`config.mk`:
```
export PLATFORM = asap7
export DESIGN_NAME = uart_rx
export DESIGN_NICKNAME = d
export VERILOG_FILES = /design/src/rtl/uart_pkg.sv /design/src/rtl/sync_2ff.sv /design/src/rtl/uart_rx.sv
export SDC_FILE = /design/constraint.sdc
export NUM_CORES = 1
export LEC_CHECK = 0
export BUFFER_PORTS_ARGS = -buffer_cell BUFx2_ASAP7_75t_R
export CAP_MARGIN = 20
export CORE_MARGIN = 2
export CORE_UTILIZATION = 35
export CORNER = TC
export DETAILED_ROUTE_END_ITERATION = 10
export PLACE_DENSITY = 0.55
export SYNTH_ARGS = -nofsm -noshare
export SYNTH_HDL_FRONTEND = slang
export SYNTH_SLANG_ARGS = --single-unit
export TNS_END_PERCENT = 30
```
`constraint.sdc`:
```
# times in ps, capacitances in fF
create_clock -name clock -period 530 [get_ports clock]
set_input_delay 106 -clock clock [delete_from_list [all_inputs] [get_ports clock]]
set_output_delay 106 -clock clock [all_outputs]
set_load 0.5 [all_outputs]
```
`src/rtl/uart_pkg.sv`:
```
// Shared UART definitions: receiver/transmitter state encoding, default
// bit timing and the width helper for the per-bit cycle counter.
package uart_pkg;

    typedef enum logic [2:0] {
        IDLE      = 3'd0,
        START     = 3'd1,
        DATA      = 3'd2,
        STOP      = 3'd3,
        WAIT_HIGH = 3'd4
    } uart_state_e;

    // 50 MHz system clock at 115200 baud
    localparam int DEFAULT_CLKS_PER_BIT = 434;

    // Width of a counter that must reach CLKS_PER_BIT-1
    function automatic int cnt_width(input int clks_per_bit);
        return (clks_per_bit < 2) ? 1 : $clog2(clks_per_bit);
    endfunction

endpackage

```
`src/rtl/sync_2ff.sv`:
```
// Two-flop synchronizer for a single asynchronous input pin. The reset
// value is a parameter so an idle-high line does not look active right
// after reset.
module sync_2ff #(
    parameter logic RESET_VAL = 1'b1
) (
    input  logic clk_i,
    input  logic rst_ni,
    input  logic d_i,
    output logic q_o
);

    logic [1:0] sync_q;

    // shift the pin through two flops; only sync_q[1] is safe to use
    always_ff @(posedge clk_i or negedge rst_ni) begin
        if (!rst_ni) begin
            sync_q <= {2{RESET_VAL}};
        end else begin
            sync_q <= {sync_q[0], d_i};
        end
    end

    assign q_o = sync_q[1];

endmodule

```
`src/rtl/uart_rx.sv`:
```
// 8N1 UART receiver. The line is oversampled in the system clock domain:
// the start bit is re-checked at its middle to reject glitches, data and
// stop bits are then sampled one bit period apart. Completed bytes land in
// a one-entry valid/ready holding register.
//
// state     | meaning
// ----------+-------------------------------------------------------------
// IDLE      | line high, waiting for a falling edge
// START     | half a bit into the start bit, confirm it is still low
// DATA      | sample 8 data bits LSB first, one bit period apart
// STOP      | sample stop bit, deliver byte / flag overrun / framing error
// WAIT_HIGH | after a framing error, wait for the line to return high
module uart_rx
    import uart_pkg::*;
#(
    parameter int CLKS_PER_BIT = DEFAULT_CLKS_PER_BIT
) (
    input  logic       clock,
    input  logic       reset,
    input  logic       io_rx,
    output logic [7:0] rx_data,
    output logic       rx_valid,
    input  logic       rx_ready,
    output logic       frame_err,
    output logic       overrun
);

    localparam int CW = cnt_width(CLKS_PER_BIT);
    localparam int HALF = CLKS_PER_BIT / 2;
    localparam logic [CW-1:0] HALF_LAST = CW'(HALF - 1);
    localparam logic [CW-1:0] BIT_LAST  = CW'(CLKS_PER_BIT - 1);
    localparam logic [CW-1:0] CNT_ONE   = CW'(1);

    logic rxs;

    uart_state_e state_q, state_d;
    logic [CW-1:0] cnt_q, cnt_d;
    logic [2:0]    bitcnt_q, bitcnt_d;
    logic [7:0]    shift_q, shift_d;
    logic [7:0]    data_q, data_d;
    logic          valid_q, valid_d;
    logic          ferr_q, ferr_d;
    logic          ovr_q, ovr_d;

    sync_2ff #(
        .RESET_VAL (1'b1)
    ) u_sync_rx (
        .clk_i  (clock),
        .rst_ni (reset),
        .d_i    (io_rx),
        .q_o    (rxs)
    );

    // state, counters, shift register and holding register
    always_ff @(posedge clock or negedge reset) begin
        if (!reset) begin
            state_q  <= IDLE;
            cnt_q    <= '0;
            bitcnt_q <= '0;
            shift_q  <= '0;
            data_q   <= '0;
            valid_q  <= 1'b0;
            ferr_q   <= 1'b0;
            ovr_q    <= 1'b0;
        end else begin
            state_q  <= state_d;
            cnt_q    <= cnt_d;
            bitcnt_q <= bitcnt_d;
            shift_q  <= shift_d;
            data_q   <= data_d;
            valid_q  <= valid_d;
            ferr_q   <= ferr_d;
            ovr_q    <= ovr_d;
        end
    end

    // next-state logic, bit sampling and holding-register update
    always_comb begin
        state_d  = state_q;
        cnt_d    = cnt_q;
        bitcnt_d = bitcnt_q;
        shift_d  = shift_q;
        data_d   = data_q;
        valid_d  = valid_q;
        ferr_d   = 1'b0;
        ovr_d    = 1'b0;

        // consumer drain; a load below in the same cycle overrides it
        if (valid_q && rx_ready) begin
            valid_d = 1'b0;
        end

        case (state_q)
            IDLE: begin
                if (!rxs) begin
                    cnt_d   = '0;
                    state_d = START;
                end
            end

            START: begin
                cnt_d = cnt_q + CNT_ONE;
                if (cnt_q == HALF_LAST) begin
                    if (rxs) begin
                        state_d = IDLE;
                    end else begin
                        cnt_d    = '0;
                        bitcnt_d = '0;
                        state_d  = DATA;
                    end
                end
            end

            DATA: begin
                cnt_d = cnt_q + CNT_ONE;
                if (cnt_q == BIT_LAST) begin
                    shift_d[bitcnt_q] = rxs;
                    cnt_d = '0;
                    if (bitcnt_q == 3'd7) begin
                        state_d = STOP;
                    end else begin
                        bitcnt_d = bitcnt_q + 3'd1;
                    end
                end
            end

            STOP: begin
                cnt_d = cnt_q + CNT_ONE;
                if (cnt_q == BIT_LAST) begin
                    if (rxs) begin
                        state_d = IDLE;
                        if (!valid_q || rx_ready) begin
                            data_d  = shift_q;
                            valid_d = 1'b1;
                        end else begin
                            ovr_d = 1'b1;
                        end
                    end else begin
                        ferr_d  = 1'b1;
                        state_d = WAIT_HIGH;
                    end
                end
            end

            WAIT_HIGH: begin
                if (rxs) begin
                    state_d = IDLE;
                end
            end

            default: begin
                state_d = IDLE;
            end
        endcase
    end

    assign rx_data   = data_q;
    assign rx_valid  = valid_q;
    assign frame_err = ferr_q;
    assign overrun   = ovr_q;

endmodule

```
[Word level (Yosys, flattened, before mapping)]
Cells that the tools add are included.
Operators by class
  $add $sub $neg: 2
  reductions and logical operators: 12
  order comparisons: 2
  equality and inequality tests: 15
  muxes and demuxes: 34
Operator list (count)
  $mux W9: 4
  $pmux W9 S4: 1
  $mux W3: 11
  $pmux W3 S5: 1
  $ne A2 B2 Y1 const B: 7
  $mux W1: 13
  $add A9 B1 Y9 const B: 1
  $eq A9 B8 Y1 const B: 1
  $eq A9 B9 Y1 const B: 1
  $bwmux W8: 1
  $eq A3 B2 Y1 const B: 2
  $eq A3 B3 Y1 const B: 2
  $pmux W3 S2: 1
  $reduce_and A6 Y1: 1
  $reduce_and A5 Y1: 1
  $lt A3 B4 Y1 const B: 1
  $reduce_and A2 Y1: 2
  $reduce_and A4 Y1: 1
  $reduce_bool A4 Y1: 1
  $add A3 B1 Y3 const B: 1
  $demux W1 S3: 1
  $eq A3 B1 Y1 const B: 1
  $ge A3 B1 Y1 const B: 1
  $logic_not A3 Y1: 1
  other kinds (6): 7
Storage, ports and cells
  output and inout bits: 11
  input port bits: 4
  register bits: 36
  logic and storage cells: 74

[Logic depth before layout (Yosys ltp)]
Gate-level depths: netlist (run 1).
  depth in word-level cells: 6
  depth in mapped cells: 7
  depth with buffers taken out: 5

[Hierarchy]
A second synthesis (run 1) with hierarchy kept.
Second synthesis, totals
  cell total of the unflattened synthesis: 202
  area total of the unflattened synthesis: 28.183 µm²
Modules (own cells, without submodules)
  uart_rx: cells each 197, instances 1, area each 27.235 µm², sequential area each 12.889 µm²
  sync_2ff: cells each 5, instances 1, area each 0.948 µm², sequential area each 0.758 µm²

[Worst setup path after synthesis (run 1)]
OpenSTA, ideal clock, no wires.
  path type: register -> register
  start: register cnt_q[4]
  end: register shift_q[5]
  cell stages (with the launch flop): 6
  arrival time: 250.9 ps
  period minus slack after synthesis: 274.9 ps
  slack: 255.1 ps
  buffers on the path: 0
  library setup time: 24.0 ps
  data required time: 506.0 ps
  cells stage by stage: DFFASRHQNx1 NOR2x1 AND5x2 NAND2x1 OR5x2 AOI21x1
Between the ends
  word-level cells in the longest chain between the ends: 2
RTL lines
  start: declaration: RTL line uart_rx.sv:37  | logic [CW-1:0] cnt_q, cnt_d;
  start signal: assignment: RTL line uart_rx.sv:67  | cnt_q <= cnt_d;
  $eq A9 B9 Y1: RTL line uart_rx.sv:116  | if (cnt_q == BIT_LAST) begin
  $reduce_and A2 Y1 (no line)
  end signal: assignment: RTL line uart_rx.sv:69  | shift_q <= shift_d;
  end: declaration: RTL line uart_rx.sv:39  | logic [7:0] shift_q, shift_d;
No other way between the ends.
A chain may end at the register's enable or synchronous reset.

[Worst setup path after layout (run 1)]
  start: register state_q[2]
  end: register cnt_q[5]
Between the ends
  word-level cells in the longest chain between the ends: 3
  elaborated cells on any way between the ends: 8
  those cells by class: eq/ne (4); mux (1); reduce/logical (3)
RTL lines
  start: declaration: RTL line uart_rx.sv:36  | uart_state_e state_q, state_d;
  start signal: assignment: RTL line uart_rx.sv:66  | state_q <= state_d;
  $eq A3 B2 Y1, or another cell as far along: RTL line uart_rx.sv:93  | case (state_q)
  $reduce_bool A4 Y1 (no line) or $ne A2 B2 Y1 (tied branches)
  $reduce_and A2 Y1 (no line)
Several ways; a longest one is shown, not always the timed one.

==> metrics, run 1 <==
Crit path required time 567 ps; final std cells w/o fill 316; Die Y 13.3 um; first-pass GRT wire length 855 um; ys async rst share 100%; clock latency on the worst-skew pair 56 ps; Fin. Hold Viols 0; CP max FO 10; MaxCap Viol Count 0; Max clock buf depth 2; fin nets 253; CTS sink cnt 36; wl on M2 222 um; Final Cycle Share 57.7%; synthesized area 30.5 um2; maximum VDD drop 0.00106 V; fmax 3.27 GHz; Max-slew headroom 47.7%; synthesized instance count 203; M3 Wirelength 259 um; Slew Limit Fails 0; # setup viols final 0; CTS H-tree lvls 2; site row count 33; vias per std cell 6.34; M4 wire len 39 um; Seq pwr share 46.5%; Sw Pwr 34.5 uW; sequential share of the synthesized area 44.8%; final wirelength 533 um; number of remaining DRC errors 0; Post-DP Area 33.8 um2; post-CTS sizing 0; worst min-delay path category flip-flop to flip-flop; Pint 65.9 uW; Placer Congestion 0.559; largest net degree at the start of global routing 37; Setup TNS 0 ps; Area contributors post-synth DFFASRHQNx1 (45%), AND2x2 (4.0%), INVx1 (4.0%), OA21x2 (4.0%), NAND2x1 (3.7%); Yosys top cell by area DFFASRHQNx1; DRT iter0 DRCs 115; warnings from Yosys 1; CP startpoint kind flip-flop; clock transition at the registers of the reported paths 38 ps; clock power share 49.1%; status finished clean; number of antenna diodes 0; gr usage total 3.62%; Worst-Margin Slew 167 ps; PortBufs 14; P_leak 0.0260 uW; Syn Area/Cell 0.150 um2; crit path DAT 343 ps; post-DR wirelength/cell 1.69 um; worst-case clock skew 6.87 ps; crit path time final 306 ps; post-route cell area 34.5 um2; total CTS buffers 5; Core Region 82.3 um2; CTS Hold Bufs 0; initial core utilization 37.0%; unrepaired setup endpoints after global routing no; Yosys cell types 38; most common flop cell mapped by yosys DFFASRHQNx1; Syn-to-layout area delta 13.4%; layout cell share with drive strength beyond 1 32.0%; CP Capture Type flip-flop; via count 2,002; clock root cell BUFx2; IO Pins 15; CTS tree done; total die area 178 um2; combinational power share 4.4%; Cell Pwr Density 2910 mW/mm2; Crit Path Class flip-flop to flip-flop; ANT nets after route 0; GRT overflow 0; detailed placer's ending HPWL 366 um; setup bufs post-CTS 0; cell count after placement 308; Synth top area share 44.8%; synthesized flop and latch total 36; die width 13.3 um; Switching Fraction 34.4%; vias in the first global route 1,791; Pre-Repair DR Iteration Count 4
-- power by group through the flow --
stage | combinational [uW] | clock (uW) | sequential [uW]
CTS | 4.47 | 50.1 | 46.7
global route | 4.88 | 53.0 | 46.7
floorplan | 2.73 | 0 | 48.1
detailed placement | 4.46 | 0 | 48.5
finish | 4.43 | 49.3 | 46.7
global placement | 4.45 | 0 | 48.5
-- through the flow --
stage,power (uW),hold slack [ps],setup WS (ps),utilization (%)
after floorplan,50.9,46.6,255,-
after global placement,53.0,47.3,227,41.1
after detailed placement,52.9,47.0,230,41.1
after CTS,101,44.6,226,42.0
after global routing,105,40.7,215,42.0
final,100,44.7,224,42.0
-- logic make-up (layout without fill, tap and decap cells) --
family                 after synthesis  after routing  synth area share [%]
AND/OR/NAND/NOR                     80             80                  26.9
AO/OA/AOI/OAI                       45             45                  19.5
buffers and inverters               40             52                  8.14
flip-flops                          36             36                  44.8
other                                1             36                 0.144
XOR/XNOR                             1              1                 0.527
-- flip-flops by register name, indices dropped and copies added, names as in the netlist --
| signal | flops |
|---|---|
| cnt_q | 9 |
| rx_data | 8 |
| shift_q | 8 |
| bitcnt_q | 3 |
| state_q | 3 |
| u_sync_rx.sync_q | 2 |
| frame_err | 1 |
| overrun | 1 |
| rx_valid | 1 |
-- worst max-delay path: stages, from the launching register on --
cell,delay [ps]
DFFASRHQNx1,98
INVx2,25
OR3x1,40
AOI21x1,38
OA31x2,50
AO221x2,35
-- metal layers --
layer  vias up  GRT usage (%)  share of wire, %
M7           -              0                 0
M6           0              0                 0
M5           0           1.16               2.3
M4          17           1.17               7.3
M3         101           7.21                49
M2        1114           8.08                42
M1         770              -                 -
-- worst paths after layout --
path / to / slack (ps) / cells past startpoint / startpoint
worst max-delay path: cnt_q[5] / 224 / 5 / state_q[2]
worst min-delay path: u_sync_rx.sync_q[1] / 45 / 1 / u_sync_rx.sync_q[0]
worst max register to register: cnt_q[5] / 224 / 5 / state_q[2]
worst min register to register: u_sync_rx.sync_q[1] / 45 / 1 / u_sync_rx.sync_q[0]
max in group asynchronous: u_sync_rx.sync_q[1] / 384 / 1 / reset
min in group asynchronous: cnt_q[4] / 73 / 1 / reset
-- layout make-up --
| type | instances | area [um2] |
|---|---|---|
| fill | 435 | 47.7 |
| multi-input combinational | 126 | 14.3 |
| sequential | 36 | 13.6 |
| tap | 66 | 1.92 |
| tie | 36 | 1.57 |
| inverter | 30 | 1.34 |
| timing repair buffer | 14 | 1.02 |
| clock buffer | 6 | 0.569 |
| clock inverter | 2 | 0.160 |
-- layout by cell type (no fill, tap or decap), types with 6 or more instances in the layout --
master and instances:
DFFASRHQNx1 36, TIEHIx1 36, INVx1 28, BUFx2 19
AND2x2 14, NAND2x1 13, OA21x2 12, AND3x1 11
AOI21x1 8, NOR2x1 7, OR4x1 6, OR3x1 6
AND5x1 6, AO221x2 6
-- cells in the mapped netlist, drive strengths merged, types with 3 or more instances --
library cell / instances
DFFASRHQN: 36
INV: 30
AND2: 14
NAND2: 13
OA21: 12
AND3: 11
BUF: 10
AND5: 8
AOI21: 8
OR4: 8
NOR2: 7
AO221: 6
OR3: 6
AND4: 5
OA211: 4
OR2: 4
AO22: 3
OAI21: 3
No activity file was read; power rests on OpenSTA's default activity.
==> run 2, diff against run 1 <==
--- a/config.mk
+++ b/config.mk
@@ -5,13 +5,14 @@
 export SDC_FILE = /design/constraint.sdc
 export NUM_CORES = 1
 export LEC_CHECK = 0
+export ABC_AREA = 1
 export BUFFER_PORTS_ARGS = -buffer_cell BUFx2_ASAP7_75t_R
 export CAP_MARGIN = 20
 export CORE_MARGIN = 2
 export CORE_UTILIZATION = 35
 export CORNER = TC
 export DETAILED_ROUTE_END_ITERATION = 10
-export PLACE_DENSITY = 0.55
+export PLACE_DENSITY = 0.57
 export SYNTH_ARGS = -nofsm -noshare
 export SYNTH_HDL_FRONTEND = slang
 export SYNTH_SLANG_ARGS = --single-unit
==> constraint.sdc (replaced) <==
# times in ps, capacitances in fF
create_clock -name clock -period 250 [get_ports clock]
set_input_delay 50 -clock clock [delete_from_list [all_inputs] [get_ports clock]]
set_output_delay 50 -clock clock [all_outputs]
set_load 0.5 [all_outputs]
==> run 2 against run 1 <==
Effect of this change:
- the flow now finishes with violations (negative setup slack)
- sequential share of layout area fell by 9.3 points
- final area rose by 31%
- cell count up 39%
- via count rose by 19%
- critical path type unchanged
==> metrics, run 2 <==
status complete, but fails checks; failing checks negative setup slack; R2R depth 8; largest net degree at the start of global routing 20; Syn-to-layout area delta 32.5%; Crit path required time 284 ps; number of antenna diodes 0; Die Y 13.9 um; initial core utilization 36.9%; Largest register FFs 9; Top reg by flops cnt_q; site row count 35; Max clock buf depth 2; Final Cycle Share 101%; most frequent cells in the layout BUFx3 (50), INVx1 (42), NAND2x1 (42); first-pass GRT wire length 1040 um; Area contributors post-synth DFFASRHQNx1 (40%), NAND2x1 (12%), OAI21x1 (9.9%), NOR2x1 (6.2%), INVx1 (6.0%); synthesized area 34.1 um2; Max-slew headroom 72.1%; CTS sink cnt 36; CP Capture Type flip-flop; clock root cell BUFx2; Yosys cell types 23; maximum VDD drop 0.00212 V; commonest non-fill, non-tap cell in the layout BUFx3; synthesized flop and latch total 36; Placer Congestion 0.543; CP max FO 6; Pre-Repair DR Iteration Count 2; total CTS buffers 5; CP startpoint kind flip-flop; area of the multi-input gates 18.3 um2; CTS tree done; via count 2,379; gr usage total 4.00%; register area 13.6 um2; detailed placer's ending HPWL 484 um; Crit Path Class flip-flop to flip-flop; vias per std cell 5.41; final wirelength 607 um; MaxCap Viol Count 0; ANT nets after route 0; Yosys top cell by area DFFASRHQNx1; layout cell share with drive strength beyond 1 33.0%; GRT overflow 0; post-DR wirelength/cell 1.38 um; number of remaining DRC errors 0; crit path DAT 287 ps; Setup TNS -16.3 ps; Hold Path Depth 2; Slew Limit Fails 0; worst min-delay path category input port to flip-flop; P_leak 0.0433 uW; PortBufs 14; Final Util 48.9%; power consumption 215 uW; final std cells w/o fill 440; CTS H-tree lvls 2; unrepaired setup endpoints after global routing yes; cell count after placement 425; Fill cells 485; crit path time final 253 ps; setup ws final -2.86 ps; fmax 3.95 GHz; ys async rst share 100%; synthesized instance count 259; # setup viols final 10; DRT iter0 DRCs 42; die width 13.9 um; total die area 192 um2; clock transition at the registers of the reported paths 34 ps; sequential share of the synthesized area 40.0%; most common flop cell mapped by yosys DFFASRHQNx1; Syn Area/Cell 0.132 um2; warnings from Yosys 1; Synth top area share 40.0%; Worst-Margin Slew 89.3 ps; Fin. Hold Viols 0; IO Pins 15; Core Region 92.4 um2; vias in the first global route 2,303; most common library cells after synthesis INVx1 (47), NAND2x1 (47), DFFASRHQNx1 (36); Cell Pwr Density 4750 mW/mm2; worst-case clock skew 5.27 ps; fin nets 374; clock latency on the worst-skew pair 53 ps
==> run 2: cell count changes after synthesis, moves of 8 or more <==
cell     before  now
NAND2x1      13   47
OAI21x1       3   29
INVx1        28   47
NOR2x1        7   24
OA21x2       12    0
AO21x1        2   10
==> run 2: where the power goes <==
part | leakage, uW | internal, uW | switching, uW
combinational | 0.0371 | 3.27 | 10.4
sequential | 0.00533 | 98.0 | 0.537
clock | 0.000819 | 47.1 | 55.3
total | 0.0433 | 148 | 66.3
==> run 2: worst max-delay path, cell delays in order, from the launching register on <==
cell,delay [ps]
DFFASRHQNx1,72
NAND2x1,27
NOR2x2,21
NAND3x2,24
NOR2x2,20
NAND2x2,19
BUFx6f,25
NAND2x1,13
OAI21x1,9
==> run 2: area by class of cell <==
class | count | area share, %
multi-input cells | 168 | 40.6
flip-flops and latches | 36 | 30.2
repair buffers | 73 | 14.5
inverters | 50 | 5.10
well taps | 70 | 4.52
tie cells | 36 | 3.49
clock buffers | 7 | 1.58
==> run 2: what timing repair did <==
item / CTS / global route
cloned: 0 / 1
resized for setup: 9 / 8
endpoints found under the hold margin: 1 / 5
hold buffers: 1 / 1
setup endpoints to repair: 29 / 30
pin swaps: 7 / 6
setup buffers: 3 / 2
==> run 2: worst paths after layout <==
kind / from / slack [ps] / end
setup / recovery: cnt_q[6] / -3 / rx_data[5]
hold reg to reg: u_sync_rx.sync_q[0] / 45 / u_sync_rx.sync_q[1]
hold / removal: io_rx / 10 / u_sync_rx.sync_q[0]
max in group asynchronous: reset / 162 / cnt_q[0]
setup reg to reg: cnt_q[6] / -3 / rx_data[5]
min in group asynchronous: reset / 16 / shift_q[2]
==> run 2: kinds of logic (layout without fill, tap and decap cells) <==
group / Yosys count / count (layout) / synth area share [%]
AND/OR/NAND/NOR: 117 / 117 / 34.9
buffers and inverters: 54 / 130 / 8.17
other: 1 / 36 / 0.128
flip-flops: 36 / 36 / 40.0
XOR/XNOR: 1 / 1 / 0.470
AO/OA/AOI/OAI: 50 / 50 / 16.3
==> run 2: stage by stage <==
stage	area (um2)	setup WS (ps)	hold slack (ps)
floorplan	35.7	-30.0	23.3
global placement	43.0	-12.0	47.3
detailed placement	43.0	-15.1	47.2
CTS	44.5	-3.27	1.28
global route	45.2	-15.5	4.78
finish	45.2	-2.86	9.67
==> run 2: routing by layer <==
metal	part of all wire, %	GRT usage, %	up-vias	routed length, um
M2	41	8.66	1315	246
M6	0	0	0	0
M3	53	8.58	64	324
M5	1.8	0.893	0	11
M1	-	-	988	-
M4	4.0	1.16	12	24
M7	0	0	-	0
==> run 3, diff against run 2 <==
--- a/config.mk
+++ b/config.mk
@@ -15,5 +15,7 @@
 export PLACE_DENSITY = 0.57
 export SYNTH_ARGS = -nofsm -noshare
 export SYNTH_HDL_FRONTEND = slang
+export SYNTH_HIERARCHICAL = 1
+export SYNTH_MINIMUM_KEEP_SIZE = 0
 export SYNTH_SLANG_ARGS = --single-unit
 export TNS_END_PERCENT = 30
==> run 3 against run 2 <==
Effect of this change:
- the flow still finishes with violations (negative setup slack)
- sequential power hardly changed
- total power fell by 0.77%
- worst setup slack improved by 2.4 ps
- critical path depth down 1
- clock skew is 0.099 ps lower
- combinational power is 4% lower
- wire length rose by 6.3%
- hold slack got worse by 0.24 ps
- synthesized cell count increased by 5.8%
- clock power is essentially flat
- critical path type unchanged
- critical endpoint is now shift_q[7]
==> metrics, run 3 <==
worst min-delay path category input port to flip-flop; Pre-Repair DR Iteration Count 3; synthesized area 35.9 um2; crit path time final 250 ps; number of remaining DRC errors 0; Compound-Gate Fraction of Synth Area 15.8%; Placer Congestion 0.556; final wirelength 645 um; Hold Crit Endpoint u_sync_rx/sync_q[0]; unrepaired setup endpoints after global routing yes; vias in the first global route 2,374; GRT overflow 0; Crit Path Class flip-flop to flip-flop; P_leak 0.0446 uW; post-synthesis simple-gate area fraction 36.7%; CP Capture Type flip-flop; setup ws final -0.460 ps; detailed placer's ending HPWL 513 um; Max-slew headroom 48.1%; worst-case clock skew 5.17 ps; CP max FO 6; Worst path slowest cell DFFASRHQNx1; IO Pins 15; layout cell share with drive strength beyond 1 30.7%; MaxCap Viol Count 0; final std cells w/o fill 450; most common flop cell mapped by yosys DFFASRHQNx1; site row count 36; Fin. Hold Viols 0; xor/xnor share of the synthesized area 0%; clock latency on the worst-skew pair 52 ps; Syn-to-layout area delta 29.4%; CP startpoint kind flip-flop; Largest register FFs 9; synthesized instance count 274; first-pass GRT wire length 1120 um; die width 14.1 um; Final Hold Slack 9.43 ps; total CTS buffers 5; crit path DAT 286 ps; crit-path max cell delay 68 ps; adder-cell share of the synthesized area 0%; Top reg by flops cnt_q; CTS H-tree lvls 2; Synth top area share 38.0%; Max clock buf depth 2; vias per std cell 5.49; Final Cycle Share 100%; main combinational cell family by area after synthesis simple AND/OR/NAND/NOR gates; Crit Reg-Reg Startpoint state_q[0]; cell count after placement 435; Hold Startpoint io_rx; failing checks negative setup slack; Area contributors post-synth DFFASRHQNx1 (38%), NAND2x1 (11%), OAI21x1 (9.7%), NOR2x1 (6.6%), INVx1 (5.8%); DRT iter0 DRCs 45; initial core utilization 36.8%; sequential share of the synthesized area 38.0%; clock root cell BUFx2; CTS sink cnt 36; clock transition at the registers of the reported paths 33 ps; FF-to-FF setup slack -0.5 ps; fin nets 382; Die Y 14.1 um; most frequent cells in the layout INVx1 (47), BUFx3 (44), NAND2x1 (38); Worst R2R End shift_q[7]; # setup viols final 1; PortBufs 14; CTS tree done; critical-path cell list BUFx6f -> NAND2x2 -> NOR2x2 -> INVx3 -> BUFx3 -> OR4x2 -> NAND2x1; status complete, but fails checks; Hold Path Depth 2; R2R depth 7; maximum VDD drop 0.00161 V; total die area 200 um2; gr usage total 4.29%; count leader, synth INVx1; Worst-Margin Slew 166 ps; commonest non-fill, non-tap cell in the layout INVx1; Syn Area/Cell 0.131 um2; most common library cells after synthesis INVx1 (48), NAND2x1 (46), DFFASRHQNx1 (36); synthesized flop and latch total 36; Yosys cell types 28; warnings from Yosys 33; Core Region 97.6 um2; ys async rst share 100%; number of antenna diodes 0; ANT nets after route 0; Slew Limit Fails 0; via count 2,469; Cell Pwr Density 4590 mW/mm2; post-DR wirelength/cell 1.43 um; Crit path required time 285 ps; Yosys top cell by area DFFASRHQNx1; largest net degree at the start of global routing 37; fmax 3.99 GHz
-- run 3: per-stage QoR --
step	setup WS, ps	total power (uW)	TNS, ps	utilization, %	cell area, um2
6_report	-0.460	213	-0.460	47.6	46.5
5_1_grt	-8.62	222	-111	47.6	46.5
4_1_cts	-5.89	216	-39.1	47.2	46.1
3_3_place_gp	-9.15	115	-115	45.5	44.4
2_1_floorplan	-35.0	110	-389	-	37.7
3_5_place_dp	-14.4	115	-201	45.5	44.4
-- run 3: routing by layer --
layer,wire length [um],GRT usage [%]
M4,34,1.16
M6,0,0
M2,262,9.25
M3,336,9.21
M5,12,1.05
M7,0,0
-- run 3: kinds of logic after synthesis --
| family | after synthesis |
|---|---|
| other | 2 |
| buffers and inverters | 60 |
| AO/OA/AOI/OAI | 51 |
| AND/OR/NAND/NOR | 125 |
| flip-flops | 36 |
-- run 3: timing repair --
| action | CTS | global route |
|---|---|---|
| gates resized for setup | 6 | 3 |
| endpoints found under the hold margin | 1 | 0 |
| setup buffers | 5 | 2 |
| setup endpoints to repair | 30 | 29 |
| pin swaps | 13 | 15 |
| hold buffers | 1 | 0 |
-- run 3: how the worst max path moves through the flow --
stage	startpoint	endpoint	slack (ps)
after floorplan	cnt_q[3]	rx_data[6]	-35
after global placement	state_q[2]	state_q[0]	-9
final	state_q[0]	shift_q[7]	-0.5
after detailed placement	state_q[2]	state_q[1]	-14
after CTS	cnt_q[6]	state_q[2]	-6
after global routing	cnt_q[0]	cnt_q[8]	-9
-- run 3: layout make-up --
class / count / area (um2)
repair buffers: 69 / 6.40
clock buffers: 7 / 0.714
tie cells: 36 / 1.57
fillers: 542 / 51.2
well taps: 72 / 2.10
inverters: 54 / 2.52
multi-input cells: 176 / 19.5
flip-flops and latches: 36 / 13.6
-- run 3: report_power, final --
part / leakage (uW) / switching, uW / internal, uW / total [uW]
clock: 0.000819 / 54.5 / 47.1 / 102
sequential: 0.00533 / 0.351 / 98.1 / 98.4
combinational: 0.0385 / 10.8 / 2.25 / 13.1
total: 0.0446 / 65.6 / 147 / 213
-- run 3: worst max-delay path, delay by kind of cell, from the launching register on --
family / cells / cell delay [ps]
buffers and inverters: 3 / 70
and+or+nand+nor: 4 / 93
DFF: 1 / 68
